[config.mk]
export PLATFORM = asap7
export DESIGN_NAME = mem_arbiter_flat
export DESIGN_NICKNAME = d
export VERILOG_FILES = /design/src/rtl/mem_arbiter_pkg.sv /design/src/rtl/mem_arbiter_if.sv /design/src/rtl/mem_arbiter_byte_engine.sv /design/src/rtl/mem_arbiter.sv /design/src/flat_wrapper.sv
export SDC_FILE = /design/constraint.sdc
export NUM_CORES = 1
export LEC_CHECK = 0
export ABC_CLOCK_PERIOD_IN_PS = 1780
export BUFFER_PORTS_ARGS = -buffer_cell BUFx2_ASAP7_75t_R
export CAP_MARGIN = 20
export CORE_AREA = 1 1 24.3 24.5
export CORNER = WC
export CTS_BUF_LIST = BUFx8_ASAP7_75t_R
export DETAILED_ROUTE_END_ITERATION = 10
export DIE_AREA = 0 0 25.3 25.5
export SLEW_MARGIN = 20
export SYNTH_ARGS = -nofsm -noshare
export SYNTH_HDL_FRONTEND = slang
export SYNTH_SLANG_ARGS = --single-unit
[constraint.sdc]
# times in ps, capacitances in fF
create_clock -name clk -period 1780 [get_ports clk]
set_clock_uncertainty 10 [all_clocks]
set_input_delay 0 -clock clk [delete_from_list [all_inputs] [get_ports clk]]
set_output_delay 0 -clock clk [all_outputs]
set_load 0.5 [all_outputs]
[src/rtl/mem_arbiter_pkg.sv]
// mem_arbiter shared types and constants.
// State codes, request sizes and the size decoder.
package mem_arbiter_pkg;

  typedef enum logic [1:0] {
    MEMARB_IDLE  = 2'd0,
    MEMARB_READ  = 2'd1,
    MEMARB_WRITE = 2'd2
  } state_t;

  typedef enum logic {
    OWN_LSQ = 1'b0,
    OWN_IF  = 1'b1
  } owner_t;

  localparam logic [2:0] SZ_B = 3'd1;
  localparam logic [2:0] SZ_H = 3'd2;
  localparam logic [2:0] SZ_W = 3'd4;

  localparam logic FALSE = 1'b0;
  localparam logic TRUE  = 1'b1;

  localparam logic [7:0] ZERO_BYTE = 8'h00;

  // Anything other than 1 or 2 bytes runs as a word.
  function automatic logic [2:0] size_bytes(input logic [2:0] sz);
    logic [2:0] n;
    case (sz)
      SZ_B:    n = SZ_B;
      SZ_H:    n = SZ_H;
      default: n = SZ_W;
    endcase
    return n;
  endfunction

endpackage

[src/rtl/mem_arbiter_if.sv]
// mem_arbiter requester and RAM-pin bundle.
// slave = arbiter side, master = requesters/RAM side.
interface mem_arbiter_if #(
  parameter int ADDR_W = 32,
  parameter int DATA_W = 32
);
  logic              in_lsq_ena;
  logic              in_lsq_iswrite;
  logic [2:0]        in_lsq_size;
  logic [ADDR_W-1:0] in_lsq_addr;
  logic [DATA_W-1:0] in_lsq_wdata;
  logic              out_lsq_ready;
  logic [DATA_W-1:0] out_lsq_rdata;
  logic              in_if_ena;
  logic [ADDR_W-1:0] in_if_addr;
  logic              out_if_ready;
  logic [DATA_W-1:0] out_if_rdata;
  logic [7:0]        in_mem_din;
  logic [7:0]        out_mem_dout;
  logic [ADDR_W-1:0] out_mem_a;
  logic              out_mem_wr;

  modport slave (
    input  in_lsq_ena, in_lsq_iswrite,
    input  in_lsq_size, in_lsq_addr,
    input  in_lsq_wdata,
    output out_lsq_ready, out_lsq_rdata,
    input  in_if_ena, in_if_addr,
    output out_if_ready, out_if_rdata,
    input  in_mem_din,
    output out_mem_dout, out_mem_a,
    output out_mem_wr
  );

  modport master (
    output in_lsq_ena, in_lsq_iswrite,
    output in_lsq_size, in_lsq_addr,
    output in_lsq_wdata,
    input  out_lsq_ready, out_lsq_rdata,
    output in_if_ena, in_if_addr,
    input  out_if_ready, out_if_rdata,
    output in_mem_din,
    input  out_mem_dout, out_mem_a,
    input  out_mem_wr
  );
endinterface

[src/rtl/mem_arbiter_byte_engine.sv]
// Serialises one granted access into RAM byte cycles.
// Reads are gathered little-endian into four lanes.
module mem_arbiter_byte_engine
  import mem_arbiter_pkg::*;
#(
  parameter int ADDR_W = 32,
  parameter int DATA_W = 32
) (
  input  logic              clk,
  input  logic              rst,
  input  logic              i_ena,
  input  logic              i_abort,
  input  logic              i_start,
  input  logic              i_iswrite,
  input  logic [ADDR_W-1:0] i_addr,
  input  logic [2:0]        i_size,
  input  logic [DATA_W-1:0] i_wdata,
  input  logic [7:0]        i_din,
  output logic [ADDR_W-1:0] o_mem_a,
  output logic [7:0]        o_mem_dout,
  output logic              o_mem_wr,
  output logic              o_idle,
  output logic              o_done,
  output logic [DATA_W-1:0] o_rdata
);

  state_t            r_state;
  state_t            w_state_nxt;
  logic [2:0]        r_cnt;
  logic [2:0]        r_n;
  logic [2:0]        w_n1;
  logic [ADDR_W-1:0] r_addr;
  logic [ADDR_W-1:0] r_mem_a;
  logic [ADDR_W-1:0] w_a_nxt;
  logic [3:0][7:0]   r_wb;
  logic [3:0][7:0]   r_lanes;
  logic [3:0][7:0]   w_lanes;
  logic              r_pval;
  logic [1:0]        r_pidx;
  logic [7:0]        r_mem_dout;
  logic [7:0]        w_dout_nxt;
  logic              r_mem_wr;
  logic              w_wr_nxt;
  logic              w_is_wr;
  logic              w_is_rd;
  logic              w_issue;
  logic              w_abort;
  logic              w_done;
  logic              w_adv;

  assign w_n1    = r_cnt + 3'd1;
  assign w_is_wr = (r_state == MEMARB_WRITE);
  assign w_is_rd = (r_state == MEMARB_READ);
  assign w_issue = w_is_rd && (r_cnt < r_n);
  assign w_abort = i_abort && w_is_rd;
  assign w_done  = i_ena && !w_abort &&
                   ((w_is_wr && (w_n1 == r_n)) ||
                    (w_is_rd && (r_cnt == r_n)));
  assign w_adv   = i_ena && !o_idle &&
                   !w_done && !w_abort;

  // Lane view including the byte returning this cycle.
  always_comb begin
    w_lanes = r_lanes;
    if (r_pval) w_lanes[r_pidx] = i_din;
  end

  // State register.
  always_ff @(posedge clk or negedge rst) begin
    if (!rst) r_state <= MEMARB_IDLE;
    else      r_state <= w_state_nxt;
  end

  // Next-state decode.
  always_comb begin
    w_state_nxt = r_state;
    unique case (r_state)
      MEMARB_IDLE:
        if (i_start)
          w_state_nxt = i_iswrite ? MEMARB_WRITE
                                  : MEMARB_READ;
      MEMARB_READ:
        if (w_done || w_abort)
          w_state_nxt = MEMARB_IDLE;
      MEMARB_WRITE:
        if (w_done) w_state_nxt = MEMARB_IDLE;
      default: w_state_nxt = MEMARB_IDLE;
    endcase
  end

  // Next RAM pin values; frozen cycles hold them.
  always_comb begin
    w_a_nxt    = r_mem_a;
    w_dout_nxt = r_mem_dout;
    w_wr_nxt   = r_mem_wr;
    unique case (1'b1)
      i_start: begin
        w_a_nxt    = i_addr;
        w_dout_nxt = i_iswrite ? i_wdata[7:0]
                               : ZERO_BYTE;
        w_wr_nxt   = i_iswrite;
      end
      (w_done || w_abort): begin
        w_a_nxt    = '0;
        w_dout_nxt = ZERO_BYTE;
        w_wr_nxt   = FALSE;
      end
      w_adv: begin
        if (w_n1 < r_n) begin
          w_a_nxt    = r_addr + ADDR_W'(w_n1);
          w_dout_nxt = w_is_wr ? r_wb[w_n1[1:0]]
                               : ZERO_BYTE;
          w_wr_nxt   = w_is_wr;
        end else begin
          w_a_nxt    = '0;
          w_dout_nxt = ZERO_BYTE;
          w_wr_nxt   = FALSE;
        end
      end
      default: begin
      end
    endcase
  end

  // Datapath: descriptor, counter, lanes and pins.
  always_ff @(posedge clk or negedge rst) begin
    if (!rst) begin
      r_cnt      <= '0;
      r_n        <= '0;
      r_addr     <= '0;
      r_wb       <= '0;
      r_lanes    <= '0;
      r_pval     <= FALSE;
      r_pidx     <= '0;
      r_mem_a    <= '0;
      r_mem_dout <= ZERO_BYTE;
      r_mem_wr   <= FALSE;
    end else begin
      r_mem_a    <= w_a_nxt;
      r_mem_dout <= w_dout_nxt;
      r_mem_wr   <= w_wr_nxt;
      r_pval     <= w_issue && !w_abort;
      r_pidx     <= r_cnt[1:0];
      if (i_start) begin
        r_cnt   <= '0;
        r_n     <= size_bytes(i_size);
        r_addr  <= i_addr;
        r_wb    <= i_wdata[31:0];
        r_lanes <= '0;
      end else begin
        r_lanes <= w_lanes;
        if (w_adv) r_cnt <= w_n1;
      end
    end
  end

  // A stalled write cycle must not strobe the RAM.
  assign o_mem_wr   = r_mem_wr && i_ena;
  assign o_mem_a    = r_mem_a;
  assign o_mem_dout = r_mem_dout;
  assign o_idle     = (r_state == MEMARB_IDLE);
  assign o_done     = w_done;
  assign o_rdata    = DATA_W'(w_lanes);

endmodule

[src/rtl/mem_arbiter.sv]
// Byte-wide RAM port shared by LSQ and fetch.
// LSQ wins; reads are squashed on rollback.
module mem_arbiter
  import mem_arbiter_pkg::*;
#(
  parameter int ADDR_W = 32,
  parameter int DATA_W = 32
) (
  input  logic         clk,
  input  logic         rst,
  input  logic         ena,
  input  logic         in_rollback,
  mem_arbiter_if.slave bus
);

  logic              r_lsq_v;
  logic              r_lsq_wr;
  logic [2:0]        r_lsq_size;
  logic [ADDR_W-1:0] r_lsq_addr;
  logic [DATA_W-1:0] r_lsq_wdata;
  logic              r_if_v;
  logic [ADDR_W-1:0] r_if_addr;
  owner_t            r_owner;
  logic              r_lsq_ready;
  logic [DATA_W-1:0] r_lsq_rdata;
  logic              r_if_ready;
  logic [DATA_W-1:0] r_if_rdata;

  logic              w_rb;
  logic              w_lsq_live;
  logic              w_if_live;
  logic              w_idle;
  logic              w_gnt_lsq;
  logic              w_gnt_if;
  logic              w_start;
  logic              w_lsq_take;
  logic              w_if_take;
  logic              w_done;
  logic              w_done_lsq;
  logic              w_done_if;
  logic [ADDR_W-1:0] w_addr;
  logic [2:0]        w_size;
  logic [DATA_W-1:0] w_wdata;
  logic              w_iswrite;
  logic [DATA_W-1:0] w_rdata;

  assign w_rb       = in_rollback && ena;
  assign w_lsq_live = r_lsq_v && !(w_rb && !r_lsq_wr);
  assign w_if_live  = r_if_v && !w_rb;
  assign w_gnt_lsq  = ena && w_idle && w_lsq_live;
  assign w_gnt_if   = ena && w_idle && w_if_live &&
                      !w_lsq_live;
  assign w_start    = w_gnt_lsq || w_gnt_if;
  assign w_lsq_take = bus.in_lsq_ena &&
                      !(w_rb && !bus.in_lsq_iswrite);
  assign w_if_take  = bus.in_if_ena && !w_rb;

  assign w_addr    = w_gnt_lsq ? r_lsq_addr : r_if_addr;
  assign w_size    = w_gnt_lsq ? r_lsq_size : SZ_W;
  assign w_wdata   = w_gnt_lsq ? r_lsq_wdata : '0;
  assign w_iswrite = w_gnt_lsq && r_lsq_wr;

  assign w_done_lsq = w_done && (r_owner == OWN_LSQ);
  assign w_done_if  = w_done && (r_owner == OWN_IF);

  mem_arbiter_byte_engine #(
    .ADDR_W (ADDR_W),
    .DATA_W (DATA_W)
  ) u_eng (
    .clk        (clk),
    .rst        (rst),
    .i_ena      (ena),
    .i_abort    (w_rb),
    .i_start    (w_start),
    .i_iswrite  (w_iswrite),
    .i_addr     (w_addr),
    .i_size     (w_size),
    .i_wdata    (w_wdata),
    .i_din      (bus.in_mem_din),
    .o_mem_a    (bus.out_mem_a),
    .o_mem_dout (bus.out_mem_dout),
    .o_mem_wr   (bus.out_mem_wr),
    .o_idle     (w_idle),
    .o_done     (w_done),
    .o_rdata    (w_rdata)
  );

  // LSQ slot: new pulse, else grant or rollback clear.
  always_ff @(posedge clk or negedge rst) begin
    if (!rst) begin
      r_lsq_v     <= FALSE;
      r_lsq_wr    <= FALSE;
      r_lsq_size  <= '0;
      r_lsq_addr  <= '0;
      r_lsq_wdata <= '0;
    end else if (w_lsq_take) begin
      r_lsq_v     <= TRUE;
      r_lsq_wr    <= bus.in_lsq_iswrite;
      r_lsq_size  <= bus.in_lsq_size;
      r_lsq_addr  <= bus.in_lsq_addr;
      r_lsq_wdata <= bus.in_lsq_wdata;
    end else if (w_gnt_lsq || !w_lsq_live) begin
      r_lsq_v     <= FALSE;
    end
  end

  // IF slot: new pulse, else grant or rollback clear.
  always_ff @(posedge clk or negedge rst) begin
    if (!rst) begin
      r_if_v    <= FALSE;
      r_if_addr <= '0;
    end else if (w_if_take) begin
      r_if_v    <= TRUE;
      r_if_addr <= bus.in_if_addr;
    end else if (w_gnt_if || w_rb) begin
      r_if_v    <= FALSE;
    end
  end

  // Owner tracking and one-cycle ready routing.
  always_ff @(posedge clk or negedge rst) begin
    if (!rst) begin
      r_owner     <= OWN_LSQ;
      r_lsq_ready <= FALSE;
      r_lsq_rdata <= '0;
      r_if_ready  <= FALSE;
      r_if_rdata  <= '0;
    end else begin
      r_lsq_ready <= w_done_lsq;
      r_lsq_rdata <= w_done_lsq ? w_rdata : '0;
      r_if_ready  <= w_done_if;
      r_if_rdata  <= w_done_if ? w_rdata : '0;
      if (w_start)
        r_owner <= w_gnt_lsq ? OWN_LSQ : OWN_IF;
    end
  end

  assign bus.out_lsq_ready = r_lsq_ready;
  assign bus.out_lsq_rdata = r_lsq_rdata;
  assign bus.out_if_ready  = r_if_ready;
  assign bus.out_if_rdata  = r_if_rdata;

endmodule

[src/flat_wrapper.sv]
// flat-port wrapper written by rule: the top's interface ports become plain ports
module mem_arbiter_flat import mem_arbiter_pkg::*;
#(
  parameter int ADDR_W = 32,
  parameter int DATA_W = 32
)
  (clk, rst, ena, in_rollback, bus_in_lsq_ena, bus_in_lsq_iswrite, bus_in_lsq_size, bus_in_lsq_addr, bus_in_lsq_wdata, bus_out_lsq_ready, bus_out_lsq_rdata, bus_in_if_ena, bus_in_if_addr, bus_out_if_ready, bus_out_if_rdata, bus_in_mem_din, bus_out_mem_dout, bus_out_mem_a, bus_out_mem_wr);
  mem_arbiter_if #(.ADDR_W(ADDR_W), .DATA_W(DATA_W)) bus_i ();
  input  logic clk;
  input  logic rst;
  input  logic ena;
  input  logic in_rollback;
  input wire logic [$bits(bus_i.in_lsq_ena)-1:0] bus_in_lsq_ena;
  input wire logic [$bits(bus_i.in_lsq_iswrite)-1:0] bus_in_lsq_iswrite;
  input wire logic [$bits(bus_i.in_lsq_size)-1:0] bus_in_lsq_size;
  input wire logic [$bits(bus_i.in_lsq_addr)-1:0] bus_in_lsq_addr;
  input wire logic [$bits(bus_i.in_lsq_wdata)-1:0] bus_in_lsq_wdata;
  output wire logic [$bits(bus_i.out_lsq_ready)-1:0] bus_out_lsq_ready;
  output wire logic [$bits(bus_i.out_lsq_rdata)-1:0] bus_out_lsq_rdata;
  input wire logic [$bits(bus_i.in_if_ena)-1:0] bus_in_if_ena;
  input wire logic [$bits(bus_i.in_if_addr)-1:0] bus_in_if_addr;
  output wire logic [$bits(bus_i.out_if_ready)-1:0] bus_out_if_ready;
  output wire logic [$bits(bus_i.out_if_rdata)-1:0] bus_out_if_rdata;
  input wire logic [$bits(bus_i.in_mem_din)-1:0] bus_in_mem_din;
  output wire logic [$bits(bus_i.out_mem_dout)-1:0] bus_out_mem_dout;
  output wire logic [$bits(bus_i.out_mem_a)-1:0] bus_out_mem_a;
  output wire logic [$bits(bus_i.out_mem_wr)-1:0] bus_out_mem_wr;
  assign bus_i.in_lsq_ena = bus_in_lsq_ena;
  assign bus_i.in_lsq_iswrite = bus_in_lsq_iswrite;
  assign bus_i.in_lsq_size = bus_in_lsq_size;
  assign bus_i.in_lsq_addr = bus_in_lsq_addr;
  assign bus_i.in_lsq_wdata = bus_in_lsq_wdata;
  assign bus_out_lsq_ready = bus_i.out_lsq_ready;
  assign bus_out_lsq_rdata = bus_i.out_lsq_rdata;
  assign bus_i.in_if_ena = bus_in_if_ena;
  assign bus_i.in_if_addr = bus_in_if_addr;
  assign bus_out_if_ready = bus_i.out_if_ready;
  assign bus_out_if_rdata = bus_i.out_if_rdata;
  assign bus_i.in_mem_din = bus_in_mem_din;
  assign bus_out_mem_dout = bus_i.out_mem_dout;
  assign bus_out_mem_a = bus_i.out_mem_a;
  assign bus_out_mem_wr = bus_i.out_mem_wr;
  mem_arbiter #(.ADDR_W(ADDR_W), .DATA_W(DATA_W)) u_core (.clk(clk), .rst(rst), .ena(ena), .in_rollback(in_rollback), .bus(bus_i));
endmodule
# Yosys cells after proc, flatten, opt, wreduce, memory -nomap -nowiden
# Index checks and enable logic that the tools add are counted.
[totals]
wordCells = 125
in_bits = 114
output_inout_bits = 107
ff_bits = 317
[op_classes]
addsub = 2
n_reduce_logical = 46
mux = 33
bitwise_logic = 1
eq_ne = 9
magnitude_cmp = 5
[op_table]
columns = ["op", "count"]
rows = [
  ["$mux W32", 7],
  ["$pmux W32 S3", 1],
  ["$mux W8", 5],
  ["$add A32 B3 Y32", 1],
  ["$bwmux W32", 1],
  ["$logic_and A1 B1 Y1", 26],
  ["$pmux W8 S3", 1],
  ["$bmux W8 S2", 1],
  ["$demux W8 S2", 1],
  ["$logic_not A1 Y1", 9],
  ["$mux W3", 3],
  ["$mux W2", 4],
  ["$eq A3 B3 Y1", 2],
  ["$lt A2 B3 Y1 const B", 2],
  ["$lt A3 B3 Y1", 2],
  ["$mux W1", 6],
  ["$pmux W2 S3", 1],
  ["$pmux W3 S2", 1],
  ["$reduce_bool A2 Y1", 3],
  ["$logic_or A1 B1 Y1", 5],
  ["$ne A2 B1 Y1 const B", 2],
  ["$add A3 B1 Y3 const B", 1],
  ["$eq A3 B1 Y1 const B", 1],
  ["$eq A3 B2 Y1 const B", 1],
  ["other kinds (9)", 9],
]

# Depth between registers and ports, before layout
# Gate-level depths: netlist (run 1).
[logic_depth]
word_depth = 10
ltp_mapped = 12
ltp_nobuf = 11

# By module
# A second synthesis (run 1) with hierarchy kept.
[unflattened]
hier_cells = 1654
hier_area_um2 = 237.275
[modules_own_cells]
columns = ["mod", "area_per_inst_um2", "instances", "cells_per_inst", "seq_area_each_um2"]
rows = [
  ["mem_arbiter_byte_engine", 121.364, 1, 861, 56.104],
  ["mem_arbiter", 115.911, 1, 793, 64.065],
]

# Worst setup path before layout (run 1)
# No wires, ideal clock.
[synth_timing]
path_type = "reg-to-reg"
startpoint = "register u_core.u_eng.r_cnt[0]"
endpoint = "register u_core.u_eng.r_mem_a[27] (netlist: u_core.u_eng.o_mem_a[27])"
setup_ps = 35.7
path_buffers = 2
synth_period_minus_slack_ps = 684.2
path_stages_with_launch = 13
arrival_time_ps = 638.5
path_slack_ps = 1095.8
required_ps = 1734.3
cell_sequence = "DFFASRHQNx1 > BUFx2 > BUFx2 > NAND2x1 > FAx1 > INVx1 > FAx1 > INVx1 > OR3x1 > OR4x1 > OR5x1 > XOR2x2 > AO221x1"
[synth_via]
elab_chain_len = 9
word_cells_on_any_way = 16
cone_classes = "add/sub (2); order compare (1); eq/ne (2); mux (2); reduce/logical (9)"
[synth_lines]
columns = ["element", "line_no", "rtl"]
rows = [
  ["from (decl)", "mem_arbiter_byte_engine.sv:29", "logic [2:0] r_cnt;"],
  ["from (signal assigned)", "mem_arbiter_byte_engine.sv:152", "if (w_adv) r_cnt <= w_n1;"],
  ["branches (longest 9 deep; another with $add A32 B3 Y32)", "n/a", ""],
  ["to (signal assigned)", "mem_arbiter_byte_engine.sv:139", "r_mem_a <= w_a_nxt;"],
  ["to (decl)", "mem_arbiter_byte_engine.sv:33", "logic [ADDR_W-1:0] r_mem_a;"],
]
# Parallel ways; which one is timed is not known.
# A chain may end at the register's enable or synchronous reset.

# Final worst setup path (run 1)
[layout_timing]
startpoint = "register u_core.u_eng.r_cnt[1]"
endpoint = "register u_core.u_eng.r_mem_a[27] (netlist: u_core.u_eng.o_mem_a[27])"
# The elaborated chain is that of the path after synthesis.

==> impl_metrics.env, run 1 <==
export IMPL_outcome="finished with violations"
export IMPL_violations="hold timing"
export IMPL_synth_top_area_cell="DFFASRHQNx1"
export IMPL_power_density_nw_per_um2=2045
export IMPL_switching_share_pct=34.10
export IMPL_internal_power_mw=0.3917
export IMPL_required_ps=1864
export IMPL_dieWidth_um=25.30
export IMPL_port_buffers=220
export IMPL_viasPerCell=6.428
export IMPL_p_seq_share_pct=38.3
export IMPL_grt_max_degree=91
export IMPL_cp_max_fo=34
export IMPL_clk_pin_slew_worst_paths_ps=22
export IMPL_hold_viol=14
export IMPL_synth_compound_area_share_pct=18.80
export IMPL_max_freq_mhz=1246
export IMPL_hpwl_mm=3.319
export IMPL_finalMaxSlewViolations=0
export IMPL_ys_async_sr_fraction_pct=100.0
export IMPL_final_nets=2490
export IMPL_setup_ws_ps=977.7
export IMPL_yosys_area_share_xor_xnor_pct=2.539
export IMPL_worstSetupEndpointType="flip-flop"
export IMPL_hold_buffers=415
export IMPL_critical_path_arrival_ps=886
export IMPL_gp_congestion=0.5687
export IMPL_insertion_delay_ps=121
export IMPL_cap_violations=0
export IMPL_synth_area_top_cells="DFFASRHQNx1 (56%), AO21x1 (6.3%), NOR2x1 (5.8%)"
export IMPL_post_route_period_util_pct=45.08
export IMPL_cts_setup_buffers=0
export IMPL_rsz0062_at_grt="no"
export IMPL_fin_hold_ws_ps=-14.14
export IMPL_num_io_pins=221
export IMPL_dp_slack_ps=975.5
export IMPL_cts_made_buffers=41
export IMPL_drt_iter0_drc=425
export IMPL_synth_fa_ha_area_share_pct=0.1901
export IMPL_synth_common_cells="DFFASRHQNx1 (317), AO21x1 (154), INVx1 (143), NOR2x1 (142), AND2x2 (121)"
export IMPL_fillCellCount=2805
export IMPL_synth_comb_area_leader="compound AO/OA/AOI/OAI gates"
export IMPL_irDropWorstVdd_uv=646.0
export IMPL_vias=16550
export IMPL_crit_path_start="u_core.u_eng.r_cnt[1]$_DFFE_PN0P_"
export IMPL_area_growth_syn_to_layout_pct=36.34
export IMPL_drcViolationCount=0
export IMPL_ys_ff_latch=317
export IMPL_synth_simple_area_share_pct=16.60
export IMPL_initial_core_util_pct=39.74
export IMPL_antenna_left=0
export IMPL_p_leak_nw=2929
export IMPL_tightest_slew_ps=306.4
export IMPL_crit_type="reg -> reg"
export IMPL_cts_htree_levels=2
export IMPL_die_h_um=25.50
export IMPL_first_pass_iters=4
export IMPL_num_antenna_cells=0
export IMPL_p_comb_share_pct=38.5
export IMPL_num_rows=86
export IMPL_routed_wl_mm=5.275
export IMPL_slew_headroom_pct=4.255
export IMPL_core_region_area_um2=540.4
export IMPL_seq_area_frac_synth_pct=55.95
export IMPL_wl_per_cell_um=2.049
export IMPL_drive_gt1_share_pct=44.90
export IMPL_cts_path_max_buffers=3
export IMPL_synth_area_per_cell_um2=0.1584
export IMPL_synth_top_area_share_pct=55.95
export IMPL_synth_cell_type_count=33
export IMPL_r2r_start="u_core.u_eng.r_cnt[1]$_DFFE_PN0P_"
export IMPL_synthCells=1356
export IMPL_grt_pass1_vias=15390
export IMPL_critPathLaunchType="flip-flop"
export IMPL_min_period_ps=802.3
export IMPL_hold_path_class="in -> async"
export IMPL_cts_tree="done"
export IMPL_clockPowerShare_pct=23.2
export IMPL_switching_power_mw=0.2042
export IMPL_syn_cell_area_um2=214.8
export IMPL_track_usage_pct=9.575
export IMPL_ctsRootBufferMaster="BUFx8"
export IMPL_synth_warnings=1
export IMPL_tns_ps=0
export IMPL_grt_pass1_wl_mm=7.966
export IMPL_setup_violations=0
export IMPL_numClockSinks=317
export IMPL_dieArea_um2=645.2
export IMPL_synth_most_common_cell="DFFASRHQNx1"
export IMPL_synthFlopType="DFFASRHQNx1"
export IMPL_grt_ovfl_total=0
[per-layer routing]
layer / track usage [%] / wire (µm) / vias to the layer above
M6: 0 / 0 / 0
M1: - / - / 6178
M5: 2.390 / 202 / 0
M4: 2.335 / 451 / 191
M7: 0 / 0 / -
M2: 21.63 / 1910 / 9229
M3: 20.36 / 2709 / 955
[sequential cells by signal, summed over array words and instances, names as in the netlist, 2 cells and up]
signal / cells
u_core.r_lsq_addr: 32
u_core.r_lsq_size: 3
u_core.bus.out_if_rdata: 32
u_core.bus.out_lsq_rdata: 32
u_core.u_eng.o_mem_a: 32
u_core.u_eng.o_mem_dout: 8
u_core.r_if_addr: 32
u_core.u_eng.r_state: 2
u_core.u_eng.r_lanes: 32
u_core.r_lsq_wdata: 32
u_core.u_eng.r_cnt: 3
u_core.u_eng.r_n: 3
u_core.u_eng.r_addr: 32
u_core.u_eng.r_pidx: 2
u_core.u_eng.r_wb: 32
[cell usage in the layout, fill, tap and decap left out, types with 5 or more instances in the layout]
master	instances
AND2x2	121
AND3x1	5
AND4x1	6
AO21x1	154
AO221x1	18
AO32x1	5
AOI21x1	22
BUFx2	734
BUFx8	54
DFFASRHQNx1	317
INVx1	155
INVx2	5
NAND2x1	59
NOR2x1	142
OA211x2	12
OA21x2	74
OA22x2	8
OAI21x1	26
OAI22x1	40
OR2x2	16
OR3x1	24
OR4x1	16
OR5x1	7
TIEHIx1	317
XNOR2x2	12
XOR2x2	22
[cell type report]
class                   count  area, µm²  share of cell area [%]
tie cells                 317      13.87                   4.735
clock buffers              52      9.098                   3.107
clock inverters            20      1.035                  0.3535
inverters                 143      6.255                   2.136
well taps                 172      5.016                   1.713
flip-flops and latches    317      120.2                   41.04
multi-input cells         807      81.90                   27.97
repair buffers            747      55.49                   18.95
[worst max-delay path, cell delays in order (launching register included)]
cell and delay [ps]:
DFFASRHQNx1 79, BUFx2 110, XNOR2x2 90, FAx1 41, INVx1 39, FAx1 51
INVx1 31, OR3x1 71, OR4x1 82, OR5x1 80, XOR2x2 53, AO221x1 35
[metrics by stage]
step                total power, mW  hold slack [ps]  instances  area [µm²]  utilization, %
floorplan                    0.3986           -38.25       1672       228.6               -
global placement             0.4382            15.75       1993       244.9           45.31
detailed placement           0.4412            15.63       1995       245.3           45.39
CTS                          0.5973           -27.81       2482       285.8           52.88
global route                 0.6220           0.4979       2575       292.8           54.18
finish                       0.5988           -14.14       2575       292.8           54.18
[power groups by stage]
stage / clock network, mW / registers, mW / logic, mW
after floorplan: 0 / 0.223 / 0.176
after detailed placement: 0 / 0.232 / 0.210
final: 0.139 / 0.230 / 0.231
after global placement: 0 / 0.232 / 0.207
after global routing: 0.147 / 0.232 / 0.243
after CTS: 0.141 / 0.229 / 0.227
[cells by family (layout without fill, tap and decap cells)]
kind of cell | count (synthesis) | after routing
adders and majority gates | 2 | 2
DFF | 317 | 317
other | 1 | 317
and+or+nand+nor | 399 | 399
AOI/OAI and AO/OA | 372 | 372
xor gates and xnor gates | 34 | 34
buffers and inverters | 231 | 962
[path summary, 6_finish.rpt]
kind,slack (ps),endpoint,depth (start not counted)
min reg2reg,72,u_core.u_eng.r_wb[10]$_DFFE_PN0P_,1
max,978,u_core.u_eng.o_mem_a[27]$_DFFE_PN0P_,11
max reg2reg,978,u_core.u_eng.o_mem_a[27]$_DFFE_PN0P_,11
max in group asynchronous,1505,u_core.u_eng.r_addr[3]$_DFFE_PN0P_,6
min,-14,u_core.r_if_addr[7]$_DFFE_PN0P_,5
min in group clk,5,u_core.r_lsq_size[1]$_DFFE_PN0P_,6
No activity file was read; power rests on OpenSTA's default activity.
==> run 2, diff against run 1 <==
--- a/config.mk
+++ b/config.mk
@@ -5,7 +5,7 @@
 export SDC_FILE = /design/constraint.sdc
 export NUM_CORES = 1
 export LEC_CHECK = 0
-export ABC_CLOCK_PERIOD_IN_PS = 1780
+export ABC_CLOCK_PERIOD_IN_PS = 680
 export BUFFER_PORTS_ARGS = -buffer_cell BUFx2_ASAP7_75t_R
 export CAP_MARGIN = 20
 export CORE_AREA = 1 1 24.3 24.5
==> constraint.sdc (replaced) <==
# times in ps, capacitances in fF
create_clock -name clk -period 680 [get_ports clk]
set_clock_uncertainty 10 [all_clocks]
set_input_delay 0 -clock clk [delete_from_list [all_inputs] [get_ports clk]]
set_output_delay 0 -clock clk [all_outputs]
set_load 0.5 [all_outputs]
==> run 2 against run 1 <==
Compared with the run above: the flow now finishes without violations; register-to-register slack worse by 960 ps; core utilization is 0.47 points higher; setup slack worse by 960 ps; first-iteration DRC count is 9.2% higher; fmax is 21% higher; count of clock-buffer cells in the layout is 4 higher.
==> impl_metrics.env, run 2 (synthesis gave the netlist of run 1 again) <==
export IMPL_viasPerCell=6.456
export IMPL_num_io_pins=221
export IMPL_crit_type="reg -> reg"
export IMPL_clk_pin_slew_worst_paths_ps=21
export IMPL_final_nets=2517
export IMPL_outcome="finished clean"
export IMPL_initial_core_util_pct=39.74
export IMPL_place_inst=2009
export IMPL_dieArea_um2=645.2
export IMPL_crit_path_start="u_core.u_eng.r_cnt[0]$_DFFE_PN0P_"
export IMPL_cts_tree="done"
export IMPL_rsz0062_at_grt="no"
export IMPL_cts_htree_levels=2
export IMPL_irDropWorstVdd_uv=1559
export IMPL_r2r_slack_ps=19
export IMPL_dieWidth_um=25.30
export IMPL_route_m4_wl_um=464
export IMPL_hpwl_mm=3.278
export IMPL_grt_max_degree=87
export IMPL_grt_ovfl_total=0
export IMPL_fin_util_pct=54.66
export IMPL_setup_violations=0
export IMPL_layout_common_cells="BUFx2 (755), DFFASRHQNx1 (317), TIEHIx1 (317), INVx1 (156), AO21x1 (154)"
export IMPL_r2r_start="u_core.u_eng.r_cnt[0]$_DFFE_PN0P_"
export IMPL_fin_hold_ws_ps=4.988
export IMPL_num_antenna_cells=0
export IMPL_vias=16810
export IMPL_fin_cells=2603
export IMPL_p_leak_nw=2971
export IMPL_gp_congestion=0.5461
export IMPL_min_period_ps=661.2
export IMPL_cp_max_fo=4
export IMPL_required_ps=758
export IMPL_max_freq_mhz=1512
export IMPL_wl_per_cell_um=2.027
export IMPL_critical_path_arrival_ps=739
export IMPL_port_buffers=220
export IMPL_core_region_area_um2=540.4
export IMPL_critical_path_endpoint="u_core.u_eng.o_mem_a[27]$_DFFE_PN0P_"
export IMPL_numClockSinks=317
export IMPL_power_density_nw_per_um2=5350
export IMPL_final_common_cell="BUFx2"
export IMPL_insertion_delay_ps=122
export IMPL_worstSetupEndpointType="flip-flop"
export IMPL_ctsRootBufferMaster="BUFx8"
export IMPL_dr_wl_m3_mm=2.680
export IMPL_die_h_um=25.50
export IMPL_finalMaxSlewViolations=0
export IMPL_drive_gt1_share_pct=45.50
export IMPL_cts_made_buffers=42
export IMPL_drt_iter0_drc=464
export IMPL_tns_ps=0
export IMPL_hold_viol=0
export IMPL_routed_wl_mm=5.276
export IMPL_area_growth_syn_to_layout_pct=37.53
export IMPL_grt_pass1_wl_mm=7.916
export IMPL_antenna_left=0
export IMPL_critPathLaunchType="flip-flop"
export IMPL_drcViolationCount=0
export IMPL_first_pass_iters=4
export IMPL_cap_violations=0
export IMPL_cts_path_max_buffers=3
export IMPL_post_route_period_util_pct=97.23
export IMPL_r2r_end="u_core.u_eng.o_mem_a[27]$_DFFE_PN0P_"
export IMPL_tightest_slew_ps=252.1
export IMPL_track_usage_pct=9.465
export IMPL_hold_path_class="in -> reg"
export IMPL_num_rows=86
export IMPL_grt_pass1_vias=15250
export IMPL_r2r_cells=10
export IMPL_min_from="bus_in_lsq_wdata[31]"
export IMPL_drt_m2_wl_mm=1.922
export IMPL_slew_headroom_pct=21.23
[run 2: metal layers]
metal / global-route usage [%] / vias up / part of all wire (%)
M5: 2.277 / 2 / 3.9
M4: 2.562 / 198 / 8.8
M7: 0 / - / 0
M3: 20.05 / 994 / 51
M6: 0 / 0 / 0
M2: 21.32 / 9379 / 36
M1: - / 6233 / -
[run 2: where the power goes]
group          internal (mW)  total [mW]  switching, mW
registers              0.499       0.593         0.0940
logic                  0.322       0.607          0.283
clock network          0.221       0.380          0.158
total                   1.04        1.58          0.535
[run 2: repair_timing]
item	4_1_cts	5_1_grt
setup endpoints to repair	0	1
hold buffers	418	99
setup buffers	0	1
hold endpoints to repair	291	108
[run 2: worst max-delay path: stages (launching register included)]
cell and delay, ps:
DFFASRHQNx1 90, XNOR2x2 68, FAx1 37, INVx1 39
FAx1 50, INVx1 29, OR3x1 58, OR4x1 79
OR5x1 80, XOR2x2 53, AO221x1 35
[run 2: how the worst min path moves through the flow]
| stage | end | slack [ps] | depth (start not counted) |
|---|---|---|---|
| 2_1_floorplan | u_core.bus.out_if_rdata[0]$_DFF_PN0_ | -38 | 0 |
| 3_3_place_gp | u_core.r_lsq_addr[24]$_DFFE_PN0P_ | 26 | 2 |
| 3_5_place_dp | u_core.r_lsq_wdata[12]$_DFFE_PN0P_ | 26 | 2 |
| 4_1_cts | u_core.r_if_addr[3]$_DFFE_PN0P_ | -29 | 5 |
| 5_1_grt | u_core.r_lsq_wdata[29]$_DFFE_PN0P_ | -0.7 | 6 |
| 6_report | u_core.r_lsq_wdata[31]$_DFFE_PN0P_ | 5 | 6 |
[run 2: cell type report]
type,instances,area [µm²]
Fill cell,2703,245.0
Tap cell,172,5.016
Clock buffer,56,9.798
Timing Repair Buffer,773,57.49
Multi-Input combinational cell,807,81.90
Inverter,143,6.255
Sequential cell,317,120.2
Clock inverter,18,0.9040
Tie cell,317,13.87
[run 2: stage by stage]
step           worst slack (ps)  total power, mW  instance area (µm²)
6_report                  18.83            1.580                295.4
5_1_grt                   1.195            1.641                295.4
4_1_cts                   14.77            1.573                287.5
3_5_place_dp              17.18            1.150                246.2
3_3_place_gp              26.47            1.146                246.2
2_1_floorplan             4.269            1.040                228.6
